`src/rtl/hazard_ctrl.sv`:
```
// ============================================================================
// hazard_ctrl : load-use / branch / jump / halt interlock for the 5-stage core
// Revision    : 1.0
// ============================================================================
`default_nettype none

module hazard_ctrl #(
  parameter int CNT_W = 32
) (
  input  logic             clk,
  input  logic             rst,
  input  logic [4:0]       id_rs,
  input  logic [4:0]       id_rt,
  input  logic [5:0]       id_op,
  input  logic [5:0]       id_func,
  input  logic             id_jump,
  input  logic [4:0]       ex_rw,
  input  logic             ex_memread,
  input  logic             ex_branch_taken,
  input  logic             ex_halt,
  input  logic             resume,
  output logic             pc_en,
  output logic             ifid_en,
  output logic             ifid_clr,
  output logic             idex_clr,
  output logic             halted,
  output logic [CNT_W-1:0] stall_cnt,
  output logic [CNT_W-1:0] flush_cnt,
  output logic [CNT_W-1:0] cycle_cnt
);

  localparam logic [0:0] S_RUN  = 1'b0;
  localparam logic [0:0] S_HALT = 1'b1;

  localparam logic [5:0] OP_RTYPE = 6'h00;
  localparam logic [5:0] OP_J     = 6'h02;
  localparam logic [5:0] OP_JAL   = 6'h03;
  localparam logic [5:0] OP_BEQ   = 6'h04;
  localparam logic [5:0] OP_BNE   = 6'h05;
  localparam logic [5:0] OP_SH    = 6'h29;
  localparam logic [5:0] OP_SW    = 6'h2b;

  localparam logic [5:0] FN_SYSCALL = 6'h0c;
  localparam logic [5:0] FN_ADD     = 6'h20;
  localparam logic [5:0] FN_ADDU    = 6'h21;
  localparam logic [5:0] FN_SUB     = 6'h22;
  localparam logic [5:0] FN_AND     = 6'h24;
  localparam logic [5:0] FN_OR      = 6'h25;
  localparam logic [5:0] FN_XOR     = 6'h26;
  localparam logic [5:0] FN_NOR     = 6'h27;
  localparam logic [5:0] FN_SLT     = 6'h2a;
  localparam logic [5:0] FN_SLTU    = 6'h2b;

  logic [0:0] state;
  logic [0:0] state_nxt;

  logic uses_rs;
  logic uses_rt;
  logic rtype_uses_rt;
  logic load_use;

  logic ev_stall;
  logic ev_flush;
  logic ev_cycle;

  // Source-operand decode of the instruction sitting in ID.
  always_comb begin
    uses_rs = (id_op != OP_J) && (id_op != OP_JAL);
  end

  always_comb begin
    rtype_uses_rt = 1'b0;
    case (id_func)
      FN_ADD, FN_ADDU, FN_SUB, FN_AND, FN_OR, FN_XOR,
      FN_NOR, FN_SLT, FN_SLTU, FN_SYSCALL: rtype_uses_rt = 1'b1;
      default:                             rtype_uses_rt = 1'b0;
    endcase
  end

  always_comb begin
    uses_rt = 1'b0;
    case (id_op)
      OP_RTYPE:                     uses_rt = rtype_uses_rt;
      OP_SW, OP_SH, OP_BEQ, OP_BNE: uses_rt = 1'b1;
      default:                      uses_rt = 1'b0;
    endcase
  end

  always_comb begin
    load_use = ex_memread && (ex_rw != 5'd0) &&
               ((uses_rs && (ex_rw == id_rs)) || (uses_rt && (ex_rw == id_rt)));
  end

  // Control outputs and counter events; branch outranks load-use because the
  // instruction in ID is then on the wrong path.
  always_comb begin
    pc_en     = 1'b0;
    ifid_en   = 1'b0;
    ifid_clr  = 1'b0;
    idex_clr  = 1'b0;
    halted    = 1'b0;
    ev_stall  = 1'b0;
    ev_flush  = 1'b0;
    ev_cycle  = 1'b0;
    state_nxt = state;

    if (rst) begin
      ifid_clr  = 1'b1;
      idex_clr  = 1'b1;
      state_nxt = S_RUN;
    end else begin
      case (state)
        S_RUN: begin
          ev_cycle = 1'b1;
          if (ex_halt) begin
            idex_clr  = 1'b1;
            state_nxt = S_HALT;
          end else if (ex_branch_taken) begin
            pc_en    = 1'b1;
            ifid_en  = 1'b1;
            ifid_clr = 1'b1;
            idex_clr = 1'b1;
            ev_flush = 1'b1;
          end else if (load_use) begin
            idex_clr = 1'b1;
            ev_stall = 1'b1;
          end else if (id_jump) begin
            pc_en    = 1'b1;
            ifid_en  = 1'b1;
            ifid_clr = 1'b1;
            ev_flush = 1'b1;
          end else begin
            pc_en   = 1'b1;
            ifid_en = 1'b1;
          end
        end

        S_HALT: begin
          idex_clr = 1'b1;
          halted   = 1'b1;
          if (resume) begin
            state_nxt = S_RUN;
          end
        end

        default: begin
          state_nxt = S_RUN;
        end
      endcase
    end
  end

  always_ff @(posedge clk) begin
    if (rst) begin
      state <= S_RUN;
    end else begin
      state <= state_nxt;
    end
  end

  always_ff @(posedge clk) begin
    if (rst) begin
      stall_cnt <= '0;
      flush_cnt <= '0;
      cycle_cnt <= '0;
    end else begin
      if (ev_stall) begin
        stall_cnt <= stall_cnt + 1'b1;
      end
      if (ev_flush) begin
        flush_cnt <= flush_cnt + 1'b1;
      end
      if (ev_cycle) begin
        cycle_cnt <= cycle_cnt + 1'b1;
      end
    end
  end

endmodule

`default_nettype wire

```
`config.mk`:
```
export PLATFORM = ihp-sg13g2
export DESIGN_NAME = hazard_ctrl
export DESIGN_NICKNAME = d
export VERILOG_FILES = /design/src/rtl/hazard_ctrl.sv
export SDC_FILE = /design/constraint.sdc
export NUM_CORES = 1
export LEC_CHECK = 0
export BUFFER_PORTS_ARGS = -buffer_cell sg13g2_buf_2
export CORE_MARGIN = 22
export CORE_UTILIZATION = 50
export DETAILED_ROUTE_END_ITERATION = 12
export GPL_ROUTABILITY_DRIVEN = 1
export PLACE_DENSITY = 0.78
export SYNTH_ARGS = -nofsm -noshare
export SYNTH_HDL_FRONTEND = slang
export SYNTH_SLANG_ARGS = --single-unit
```
`constraint.sdc`:
```
create_clock -name clk -period 1.5 [get_ports clk]
set_clock_uncertainty 0.05 [all_clocks]
set_input_delay 0.075 -clock clk [delete_from_list [all_inputs] [get_ports clk]]
set_output_delay 0.075 -clock clk [all_outputs]
set_load 0.03 [all_outputs]
```
# ---- Word-level counts from Yosys, hierarchy flattened
# Cells that the tools add are included.
dict set report word_totals {
  register_bits 97
  input_bits 34
  output_inout_bits 101
}
dict set report classes {
  add_sub_neg 3
  n_eq_ne 18
  mux 30
  n_bitwise 1
  reduce_logical 10
}
# op count
set op_table {}
lappend op_table {{32-bit by 1-bit adder with 32-bit output (second input constant)} 3}
lappend op_table {{6-bit == test (second input constant)} 11}
lappend op_table {{1-bit two-way mux} 27}
lappend op_table {{6-bit by 3-bit == test with 1-bit output (second input constant)} 2}
lappend op_table {{6-bit by 2-bit != test with 1-bit output (second input constant)} 2}
lappend op_table {{5-bit == test} 2}
lappend op_table {{10-bit OR reduction} 1}
lappend op_table {{6-bit by 4-bit == test with 1-bit output (second input constant)} 1}
lappend op_table {{6-bit logical NOT} 1}
lappend op_table {{1-bit case mux with 2 select lines} 3}
lappend op_table {{1-bit logical AND} 5}
lappend op_table {{5-bit nonzero test} 1}
lappend op_table {{4-bit OR reduction} 1}
lappend op_table {{1-bit logical OR} 1}
lappend op_table {{1-bit inverter} 1}

# ---- Depth between registers and ports, before layout
# Gate-level depths: netlist of run 1.
dict set report depth {
  ltp_word 12
  mapped_depth 10
}

# ---- Worst setup path before layout of run 1
# Ideal clock, no wire load.
dict set report synth_path {
  path_type {register to register}
  startpoint {reg flush_cnt[2]}
  endpoint {reg flush_cnt[30]}
  setup_time_ps 118
  arrival_time_ps 1497
  required_time_ps 1332
  slack_ps -165
  path_stages_with_launch 10
  n_path_buf 2
  period_less_slack_ps 1665
  cell_sequence {dfrbpq_1 nand4_1 buf_1 nor4_2 and2_1 nand4_1 a221oi_1 buf_2 nand4_1 mux2_1}
}
dict set report synth_between {
  elab_chain_cells 1
}
# item line_no
set synth_rtl {}
lappend synth_rtl {{start, declared} 28} ;# output logic [CNT_W-1:0] flush_cnt,
lappend synth_rtl {{start signal, assigned} 171} ;# flush_cnt <= flush_cnt + 1'b1;
lappend synth_rtl {{32-bit by 1-bit adder with 32-bit output} 171}
# No other way between the ends.
# A chain may end at the register's enable or synchronous reset.

# ---- Worst setup path in the final report of run 1
dict set report layout_path {
  startpoint {reg flush_cnt[9]}
  endpoint {reg flush_cnt[25]}
}
# Same word-level chain as after synthesis.

==> summary.md, run 1 <==
| Metric | Value |
|---|---|
| Status | finished with violations |
| Failing checks | fanout limit, setup timing |
| RSZ-0062 raised after global routing | true |
| Max-slew violations | 0 |
| Vias per cell | 5.42 |
| Flops & latches, synth | 97 |
| Crit-path max FO | 7 |
| CTS tree | built |
| CTS root buf | buf_8 |
| WL Metal3 | 8870 µm |
| Hold WC Path Type | input pin to flip-flop |
| Nets | 979 |
| Initial Util | 0.509 |
| Worst setup EP type | flip-flop |
| Post-Route WL | 22300 µm |
| Worst Setup Path Type | flip-flop to flip-flop |
| Metal2 GRT Util | 0.231 |
| Max_cap viols | 0 |
| Data arrival time of the worst path | 1.73 ns |
| Fillers | 928 |
| Design area | 13700 µm² |
| Antenna violations before repair | 0 |
| Total Power | 6.21 mW |
| Metal3 Track Usage GR | 0.123 |
| Clock Latency Late Sink | 0.29 ns |
| H-Tree Depth | 4 |
| Clock Sinks | 97 |
| Worst setup SP type | flip-flop |
| WL per Instance | 23.2 µm |
| Detail Route Antenna Nets | 0 |
| Area of the core | approximately 20000 µm² |
| Power per Cell Area | 453 nW/µm² |
| Metal4 GRT Util | 0.00146 |
| Final Non-Filler Cells | between 900 and 1000 |
| Area post-placement | ~12000 µm² |
| Max-fanout violation count | 1 |
| Placement Rows | 37 |
| Final Setup Violations | 27 |
| GR Overflow Total | 0 |
| Static Leak | 471 nW |
| Die area | 34600 µm² |
| Crit-path cells | nand4_1, nor4_2, and2_1, nand4_1, a221oi_1, buf_2, buf_8, nand2_2, mux2_1 |
| CP Buf/Inv Count | 2 |
| Worst path most repeated cell | nand4_1 |
| Synthesis-to-finish area growth | 36.2% |
| Number of global-route vias before repair | ~5200 |
| Slowest cell on crit path | nor4_2 |
| IO Pins | 135 |
| Number of DRC markers in iteration 0 | 276 |
| Worst-margin pin slew | 0.252 ns |
| Placed Instances | 901 |
| GP Congestion | 0.575 |
| Synthesis warning total | 1 |
| Worst hold slack | 0.0425 ns |
| Clk pin slew, worst setup/hold paths | 0.03 ns |
| DRC errors left | 0 |
| Largest net degree at the start of global routing | 17 |
| Worst vdd ir | 7830 µV |
| CP max stage delay | 0.21 ns |
| Die extent in y | 186 µm |
| Synthesized area | 10100 µm² |
| Crit path max-delay family | simple AND/OR/NAND/NOR gates |
| Gr busiest metal | Metal2 |
| Max-slew headroom | 0.899 |
| Share of layout cells above drive strength 1 | 0.251 |
| Final worst slack | -0.107 ns |
| Die X | 186 µm |
| Wl on Metal2 | 12800 µm |
| Detailed-route via count | a little over 5000 |
| Post-layout min period | around 1.6 ns |
| # Taps | 0 |
| CTS max path bufs | 2 |
| Avg Synthesized Cell Area | 16.3 µm² |
| Cell count after synthesis | 619 |
| CTS Buf Count | 17 |
| Metal4 routed WL | ~540 µm |
| Fin. Hold Viols | 0 |
| Global Route Usage Sum | 0.0857 |
| Antenna Diode Count | 0 |
| Drt first pass iters | 4 |
| Sequential fraction of the synthesis area | 0.472 |
| Post-synth cell types | 31 |
| First-pass GRT wire length | between 30000 and 40000 µm |
| Critical path required time | 1.62 ns |
| Fmax | 622 MHz |
| Post-DP HPWL | 17500 µm |
| Input/output buffers | 134 |
| Final Cycle Share | 1.07 |
[metal layers]
layer	up-vias	part of all wire
Metal4	0	0.024
Metal2	2317	0.58
Metal1	2766	-
Metal3	112	0.40
Metal5	-	0
[cell usage after synthesis]
cell,count,area [µm²]
buf_1,32,232
xnor2_1,27,392
nor3_1,19,172
nor4_1,5,54.4
inv_1,30,163
or2_1,8,72.6
nor2_1,81,588
nand2_1,32,232
buf_2,5,45.4
and2_1,8,72.6
a21o_1,6,76.2
dfrbpq_1,97,4750
and3_1,8,102
nand3b_1,4,50.8
nand2b_1,3,27.2
nor2b_1,33,299
tiehi,1,7.26
nand4_1,21,229
or3_1,23,292
nor4_2,3,65.3
nand3_1,32,290
mux2_1,30,544
o21ai_1,37,336
xor2_1,18,261
a21oi_1,28,254
buf_16,1,45.4
a21oi_2,7,102
a221oi_1,2,29.0
and4_1,10,145
or4_1,5,72.6
buf_8,3,70.8
[power by group]
part | internal [mW] | switching, mW
Sequential | 3.52 | 0.00889
Clock | 1.63 | 0.807
Combinational | 0.0914 | 0.155
Total | 5.24 | 0.971
[worst paths after layout]
path | cells past startpoint | to | slack, ns | from
setup / recovery | 9 | flush_cnt[25]$_SDFFE_PP0P_ | -0.11 | flush_cnt[9]$_SDFFE_PP0P_
hold / removal | 3 | cycle_cnt[1]$_SDFFE_PP0P_ | 0.04 | rst
setup reg to reg | 9 | flush_cnt[25]$_SDFFE_PP0P_ | -0.11 | flush_cnt[9]$_SDFFE_PP0P_
hold reg to reg | 2 | cycle_cnt[0]$_SDFFE_PP0P_ | 0.28 | cycle_cnt[0]$_SDFFE_PP0P_
[state kept, by name (all words and copies together), names as in the netlist]
name and count:
flush_cnt 32, stall_cnt 32, state 1, cycle_cnt 32
[layout by cell type (no fill, tap or decap), drive strengths merged, types with 23 or more instances in the layout]
cell type,n
a21oi,35
buf,267
dfrbpq,97
inv,45
mux2,30
nand2,32
nand3,32
nor2,81
nor2b,33
o21ai,37
or3,23
tiehi,97
xnor2,27
[tightest hold or removal path, cell delays in order]
cell	delay, ns
buf_2	0.07
buf_1	0.14
nor2_1	0.06
[stage by stage]
stage / setup WS, ns / util / setup TNS [ns]
3_5_place_dp: -0.146 / 0.625 / -2.20
4_1_cts: -0.0693 / 0.674 / -0.463
2_1_floorplan: -0.0346 / - / -0.236
3_3_place_gp: -0.0630 / 0.625 / -0.718
5_1_grt: -0.224 / 0.693 / -4.83
6_report: -0.107 / 0.693 / -1.71
[cell families (layout without fill, tap and decap cells)]
family,count (synthesis),after routing,synth area share
buffers and inverters,71,314,0.0553
and+or+nand+nor,295,295,0.274
DFF,97,97,0.472
xor gates and xnor gates,45,45,0.0648
other,1,97,0.000720
muxes,30,30,0.0540
AOI/OAI and AO/OA,80,80,0.0791
[area by class of cell]
class                      count  area, µm²  area share
multi-input combinational    450       4920       0.359
sequential                    97       4790       0.349
timing repair buffer         252       2310       0.168
clock buffer                  17        749      0.0546
tie                           97        704      0.0513
inverter                      30        165      0.0120
clock inverter                15       81.6     0.00595
[timing repair]
action                     in CTS  in global routing
gates resized for setup         9                 53
hold buffers                    2                  0
setup buffers                  11                 36
pin swaps                      11                 37
setup endpoints to repair      27                 54
hold endpoints to repair        1                  0
No activity file was read; power rests on OpenSTA's default activity.
==> run 2, diff against run 1 <==
Settings changed: CORE_ASPECT_RATIO set to 1.1.
==> summary.md, run 2 (synthesis gave the netlist of run 1 again) <==
| Metric | Value |
|---|---|
| IO Pins | between 100 and 150 |
| Worst setup EP type | flip-flop |
| Sw Ratio | 0.154 |
| Detail Route Antenna Nets | 0 |
| Die X | 179 µm |
| Vias per cell | 5.33 |
| GP Congestion | about 0.60 |
| CTS Buf Count | 17 |
| Data arrival time of the worst path | about 1.7 ns |
| Worst setup SP type | flip-flop |
| Slowest cell on crit path | dfrbpq_2 |
| Synthesis-to-finish area growth | 35.6% |
| Antenna Diode Count | 0 |
| Placement Rows | 39 |
| First-pass GRT wire length | 33200 µm |
| Max-fanout violation count | 1 |
| Global Route Usage Sum | 0.0843 |
| Area post-placement | 12400 µm² |
| Final worst slack | -0.0997 ns |
| Nets | 979 |
| Number of global-route vias before repair | 5040 |
| Worst Setup Path Type | flip-flop to flip-flop |
| Seq pwr share | 0.569 |
| Failing checks | fanout limit, setup timing |
| Largest net degree at the start of global routing | 17 |
| Hold WC Path Type | input pin to flip-flop |
| Worst-margin pin slew | 0.271 ns |
| Crit-path max FO | 2 |
| CTS max path bufs | 2 |
| Post-DP HPWL | 17000 µm |
| Post-layout min period | 1.60 ns |
| Post-Route WL | 21900 µm |
| Antenna violations before repair | 0 |
| Max-slew violations | 0 |
| Clock Sinks | 97 |
| Max-slew headroom | 0.892 |
| CP max stage delay | 0.18 ns |
| CTS tree | built |
| Max_cap viols | 0 |
| DRC errors left | 0 |
| H-Tree Depth | 4 |
| P_int | 5.24 mW |
| Fin. Hold Viols | 0 |
| Die extent in y | approximately 190 µm |
| Final Setup Violations | 25 |
| Design area | 13700 µm² |
| Fillers | 965 |
| Area of the core | slightly below 20000 µm² |
| Share of layout cells above drive strength 1 | 0.255 |
| Power per Cell Area | between 400 and 500 nW/µm² |
| # Taps | 0 |
| Input/output buffers | 134 |
| Clock Latency Late Sink | around 0.30 ns |
| Psw | 0.957 mW |
| Number of DRC markers in iteration 0 | 304 |
| Drt first pass iters | 4 |
| Critical path required time | 1.63 ns |
| Die area | 34600 µm² |
| Clock network power share | 0.390 |
| WL per Instance | 22.8 µm |
| Final cell utilization of the core | 0.687 |
| Part of the power in combinational logic | 0.041 |
| Initial Util | 0.507 |
| Static Leak | 473 nW |
| Worst vdd ir | 14500 µV |
| GR Overflow Total | 0 |
| CTS root buf | buf_8 |
| Commonest non-fill, non-tap cells in the layout | buf_2, tiehi, buf_1, nor2_1, dfrbpq_1 |
| Worst path most repeated cell | nand4_1 |
| Detailed-route via count | roughly 5000 |
| Status | finished with violations |
| Top Registers | cycle_cnt x32, flush_cnt x32, stall_cnt x32 |
| Clk pin slew, worst setup/hold paths | ~0.030 ns |
| RSZ-0062 raised after global routing | true |
| Fmax | 625 MHz |
| Crit-path cells | nand4_1, buf_2, nor4_2, and2_1, nand4_1, a221oi_1, buf_1, buf_2, nand4_1, mux2_1 |
| Commonest non-fill, non-tap cell in the layout | buf_2 |
| Final Cycle Share | 1.07 |
[run 2: changes by cell type in the layout (fill, tap and decap cells not counted), sizes merged]
cell | previous run | this run
dlygate4sd3 | 2 | 3
buf | 267 | 266
[run 2: stage by stage]
stage	TNS [ns]	hold WS, ns	worst slack, ns	power, mW	instances
detailed placement	-0.669	0.244	-0.0841	3.79	903
finish	-1.22	0.0711	-0.0997	6.20	958
CTS	-0.292	0.0469	-0.0706	6.23	944
global placement	-0.238	0.232	-0.0522	3.78	903
floorplan	-0.236	0.140	-0.0346	3.70	715
global route	-4.44	0.0708	-0.176	6.37	958
[run 2: final cells by class]
class / count / area (µm²) / area share
multi-input cells: 450 / 4920 / 0.360
clock buffers: 17 / 749 / 0.0548
clock inverters: 15 / 81.6 / 0.00597
tie cells: 97 / 704 / 0.0515
inverters: 30 / 163 / 0.0119
repair buffers: 252 / 2250 / 0.165
flip-flops and latches: 97 / 4800 / 0.351
[run 2: what timing repair did]
| action | 4_1_cts | 5_1_grt |
|---|---|---|
| hold endpoints to repair | 2 | 0 |
| setup endpoints to repair | 25 | 59 |
| hold buffers | 3 | 0 |
| setup buffers | 6 | 16 |
| pin swaps | 10 | 35 |
| gates resized for setup | 5 | 47 |
[run 2: critical path: cells and delay by family (launching register included)]
| family | cells | cell delay, ns |
|---|---|---|
| muxes | 1 | 0.16 |
| buffers and inverters | 3 | 0.32 |
| AOI/OAI and AO/OA | 1 | 0.14 |
| DFF | 1 | 0.18 |
| and+or+nand+nor | 5 | 0.63 |
[run 2: power groups by stage]
| stage | clock network (mW) | registers, mW | logic, mW |
|---|---|---|---|
| 3_3_place_gp | 0 | 3.56 | 0.219 |
| 2_1_floorplan | 0 | 3.57 | 0.131 |
| 5_1_grt | 2.56 | 3.53 | 0.279 |
| 4_1_cts | 2.47 | 3.53 | 0.235 |
| 3_5_place_dp | 0 | 3.56 | 0.229 |
| 6_report | 2.42 | 3.53 | 0.252 |
[run 2: path summary, 6_finish.rpt]
check	startpoint	end	slack (ns)	cells past startpoint
max	flush_cnt[4]$_SDFFE_PP0P_	flush_cnt[24]$_SDFFE_PP0P_	-0.1	10
min	rst	flush_cnt[2]$_SDFFE_PP0P_	0.07	3
max reg2reg	flush_cnt[4]$_SDFFE_PP0P_	flush_cnt[24]$_SDFFE_PP0P_	-0.1	10
min reg2reg	cycle_cnt[31]$_SDFFE_PP0P_	cycle_cnt[31]$_SDFFE_PP0P_	0.27	2
[run 2: routing by layer]
metal,up-vias,routed length [µm],GRT usage
Metal5,-,2,0
Metal4,2,518,0.00186
Metal3,111,8970,0.122
Metal2,2234,12400,0.226
Metal1,2762,-,-
==> run 3, diff against run 2 <==
Settings changed: SETUP_SLACK_MARGIN set to 0.3.
==> summary.md, run 3 (synthesis gave the netlist of run 1 again) <==
| Metric | Value |
|---|---|
| Hold path start | rst |
| # Taps | 0 |
| Crit-path max FO | 7 |
| Reg2reg start | flush_cnt[5]$_SDFFE_PP0P_ |
| Worst setup SP type | flip-flop |
| Max-slew headroom | 0.902 |
| Crit path max-delay family | simple AND/OR/NAND/NOR gates |
| Fillers | 813 |
| Worst Setup Path Type | flip-flop to flip-flop |
| CTS max path bufs | 2 |
| Antenna Diode Count | 0 |
| Input/output buffers | ~130 |
| Clock Sinks | 97 |
| Die extent in y | 193 µm |
| Synthesis-to-finish area growth | 47.3% |
| Top Registers | cycle_cnt x32, flush_cnt x32, stall_cnt x32 |
| Wl on Metal2 | 14300 µm |
| Post-DP HPWL | about 18000 µm |
| Drt first pass iters | 5 |
| Crit-path cells | nand4_1, buf_2, nor4_2, and2_1, nand4_1, a221oi_1, buf_4, buf_8, nand3_1, mux2_1 |
| GR Overflow Total | 0 |
| Critical path required time | about 1.6 ns |
| Area of the core | a little under 20000 µm² |
| Die X | around 180 µm |
| WL Metal3 | 9290 µm |
| Worst path most repeated cell | nand4_1 |
| Die area | 34600 µm² |
| First-pass GRT wire length | roughly 36000 µm |
| Antenna violations before repair | 0 |
| Commonest non-fill, non-tap cell in the layout | buf_2 |
| Detailed-route via count | 5552 |
| Metal4 routed WL | 1120 µm |
| Max-fanout violation count | 1 |
| Post-Route WL | 24800 µm |
| Fmax | 614 MHz |
| CP Buf/Inv Count | 3 |
| Post-layout min period | 1.63 ns |
| Slowest cell on crit path | dfrbpq_2 |
| CTS tree | built |
| IO Pins | 135 |
| Placement Rows | 39 |
| Largest net degree at the start of global routing | 17 |
| Clk pin slew, worst setup/hold paths | approximately 0.030 ns |
| Final Setup Violations | 33 |
| CP max stage delay | 0.18 ns |
| Worst setup EP type | flip-flop |
| DRC errors left | 0 |
| Data arrival time of the worst path | 1.76 ns |
| Area post-placement | 12600 µm² |
| CTS root buf | buf_8 |
| Worst slack, placed | -0.163 ns |
| Number of DRC markers in iteration 0 | ~380 |
| Static Leak | about 440 nW |
| Fin. Hold Viols | 0 |
| WL per Instance | 24.5 µm |
| Design area | 14800 µm² |
| Status | finished with violations |
| Number of global-route vias before repair | roughly 5400 |
| Failing checks | fanout limit, setup timing |
| Final Cycle Share | 1.09 |
| Power per Cell Area | 425 nW/µm² |
| Max_cap viols | 0 |
| CTS Buf Count | 17 |
| Global Route Usage Sum | 0.0929 |
| Worst setup path start | flush_cnt[5]$_SDFFE_PP0P_ |
| Share of layout cells above drive strength 1 | 0.304 |
| Clock Latency Late Sink | 0.30 ns |
| Max-slew violations | 0 |
| Commonest non-fill, non-tap cells in the layout | buf_2, buf_1, tiehi, nor2_1, dfrbpq_1 |
| Worst-margin pin slew | 0.245 ns |
| Nets | around 1000 |
| Hold WC Path Type | input pin to flip-flop |
| GP Congestion | 0.549 |
| H-Tree Depth | 4 |
| Initial Util | 0.507 |
| Worst vdd ir | approximately 12000 µV |
| Vias per cell | 5.49 |
| RSZ-0062 raised after global routing | true |
| Final worst slack | -0.128 ns |
| Detail Route Antenna Nets | 0 |
==> run 3: cell count changes in the layout (fill, tap and decap cells not counted), sizes merged <==
cell	delta
buf	+54
dlygate4sd3	-1
==> run 3: final cells by class <==
type / instances / area, µm² / share of cell area
multi-input combinational: 450 / 5050 / 0.340
sequential: 97 / 4810 / 0.324
timing repair buffer: 305 / 3280 / 0.221
clock buffer: 17 / 749 / 0.0505
tie: 97 / 704 / 0.0475
inverter: 30 / 165 / 0.0111
clock inverter: 15 / 81.6 / 0.00550
==> run 3: worst reg2reg max path, delay by kind of cell, from the launching register on <==
family | cells | stage delay [ns]
flip-flops | 1 | 0.18
multiplexers | 1 | 0.15
AND/OR/NAND/NOR | 5 | 0.61
AO/OA/AOI/OAI | 1 | 0.15
buffers and inverters | 3 | 0.35
==> run 3: report_power, final <==
group          switching, mW  internal, mW
Clock                  0.810          1.63
Sequential           0.00818          3.52
Combinational          0.182         0.151
Total                   1.00          5.30
==> run 3: per-layer routing <==
| metal | track usage | part of all wire |
|---|---|---|
| Metal2 | 0.261 | 0.58 |
| Metal3 | 0.124 | 0.38 |
| Metal4 | 0.00305 | 0.045 |
| Metal5 | 0 | 0.00061 |
==> run 3: final timing paths <==
path                            cells past startpoint  slack, ns                         end
worst max-delay path                               10      -0.13  flush_cnt[23]$_SDFFE_PP0P_
worst min-delay path                                4       0.09   flush_cnt[4]$_SDFFE_PP0P_
worst max register to register                     10      -0.13  flush_cnt[23]$_SDFFE_PP0P_
worst min register to register                      2       0.27  cycle_cnt[31]$_SDFFE_PP0P_
==> run 3: per-stage QoR <==
step | setup TNS [ns] | utilization | hold WS, ns | power, mW | instances
2_1_floorplan | -0.238 | - | 0.140 | 3.71 | 715
3_5_place_dp | -4.09 | 0.631 | 0.242 | 3.80 | 912
6_report | -1.75 | 0.746 | 0.0917 | 6.30 | 1011
4_1_cts | -0.503 | 0.722 | 0.0784 | 6.30 | 978
5_1_grt | -4.78 | 0.746 | 0.0809 | 6.46 | 1011
3_3_place_gp | -2.57 | 0.631 | 0.231 | 3.79 | 912
==> run 3: repair_timing <==
item                                    CTS  global route
hold buffers                              2             0
endpoints found under the hold margin     1             0
endpoints found under the setup margin   90            94
resized for setup                        99            40
setup buffers                            32            33
pin swaps                                55            40
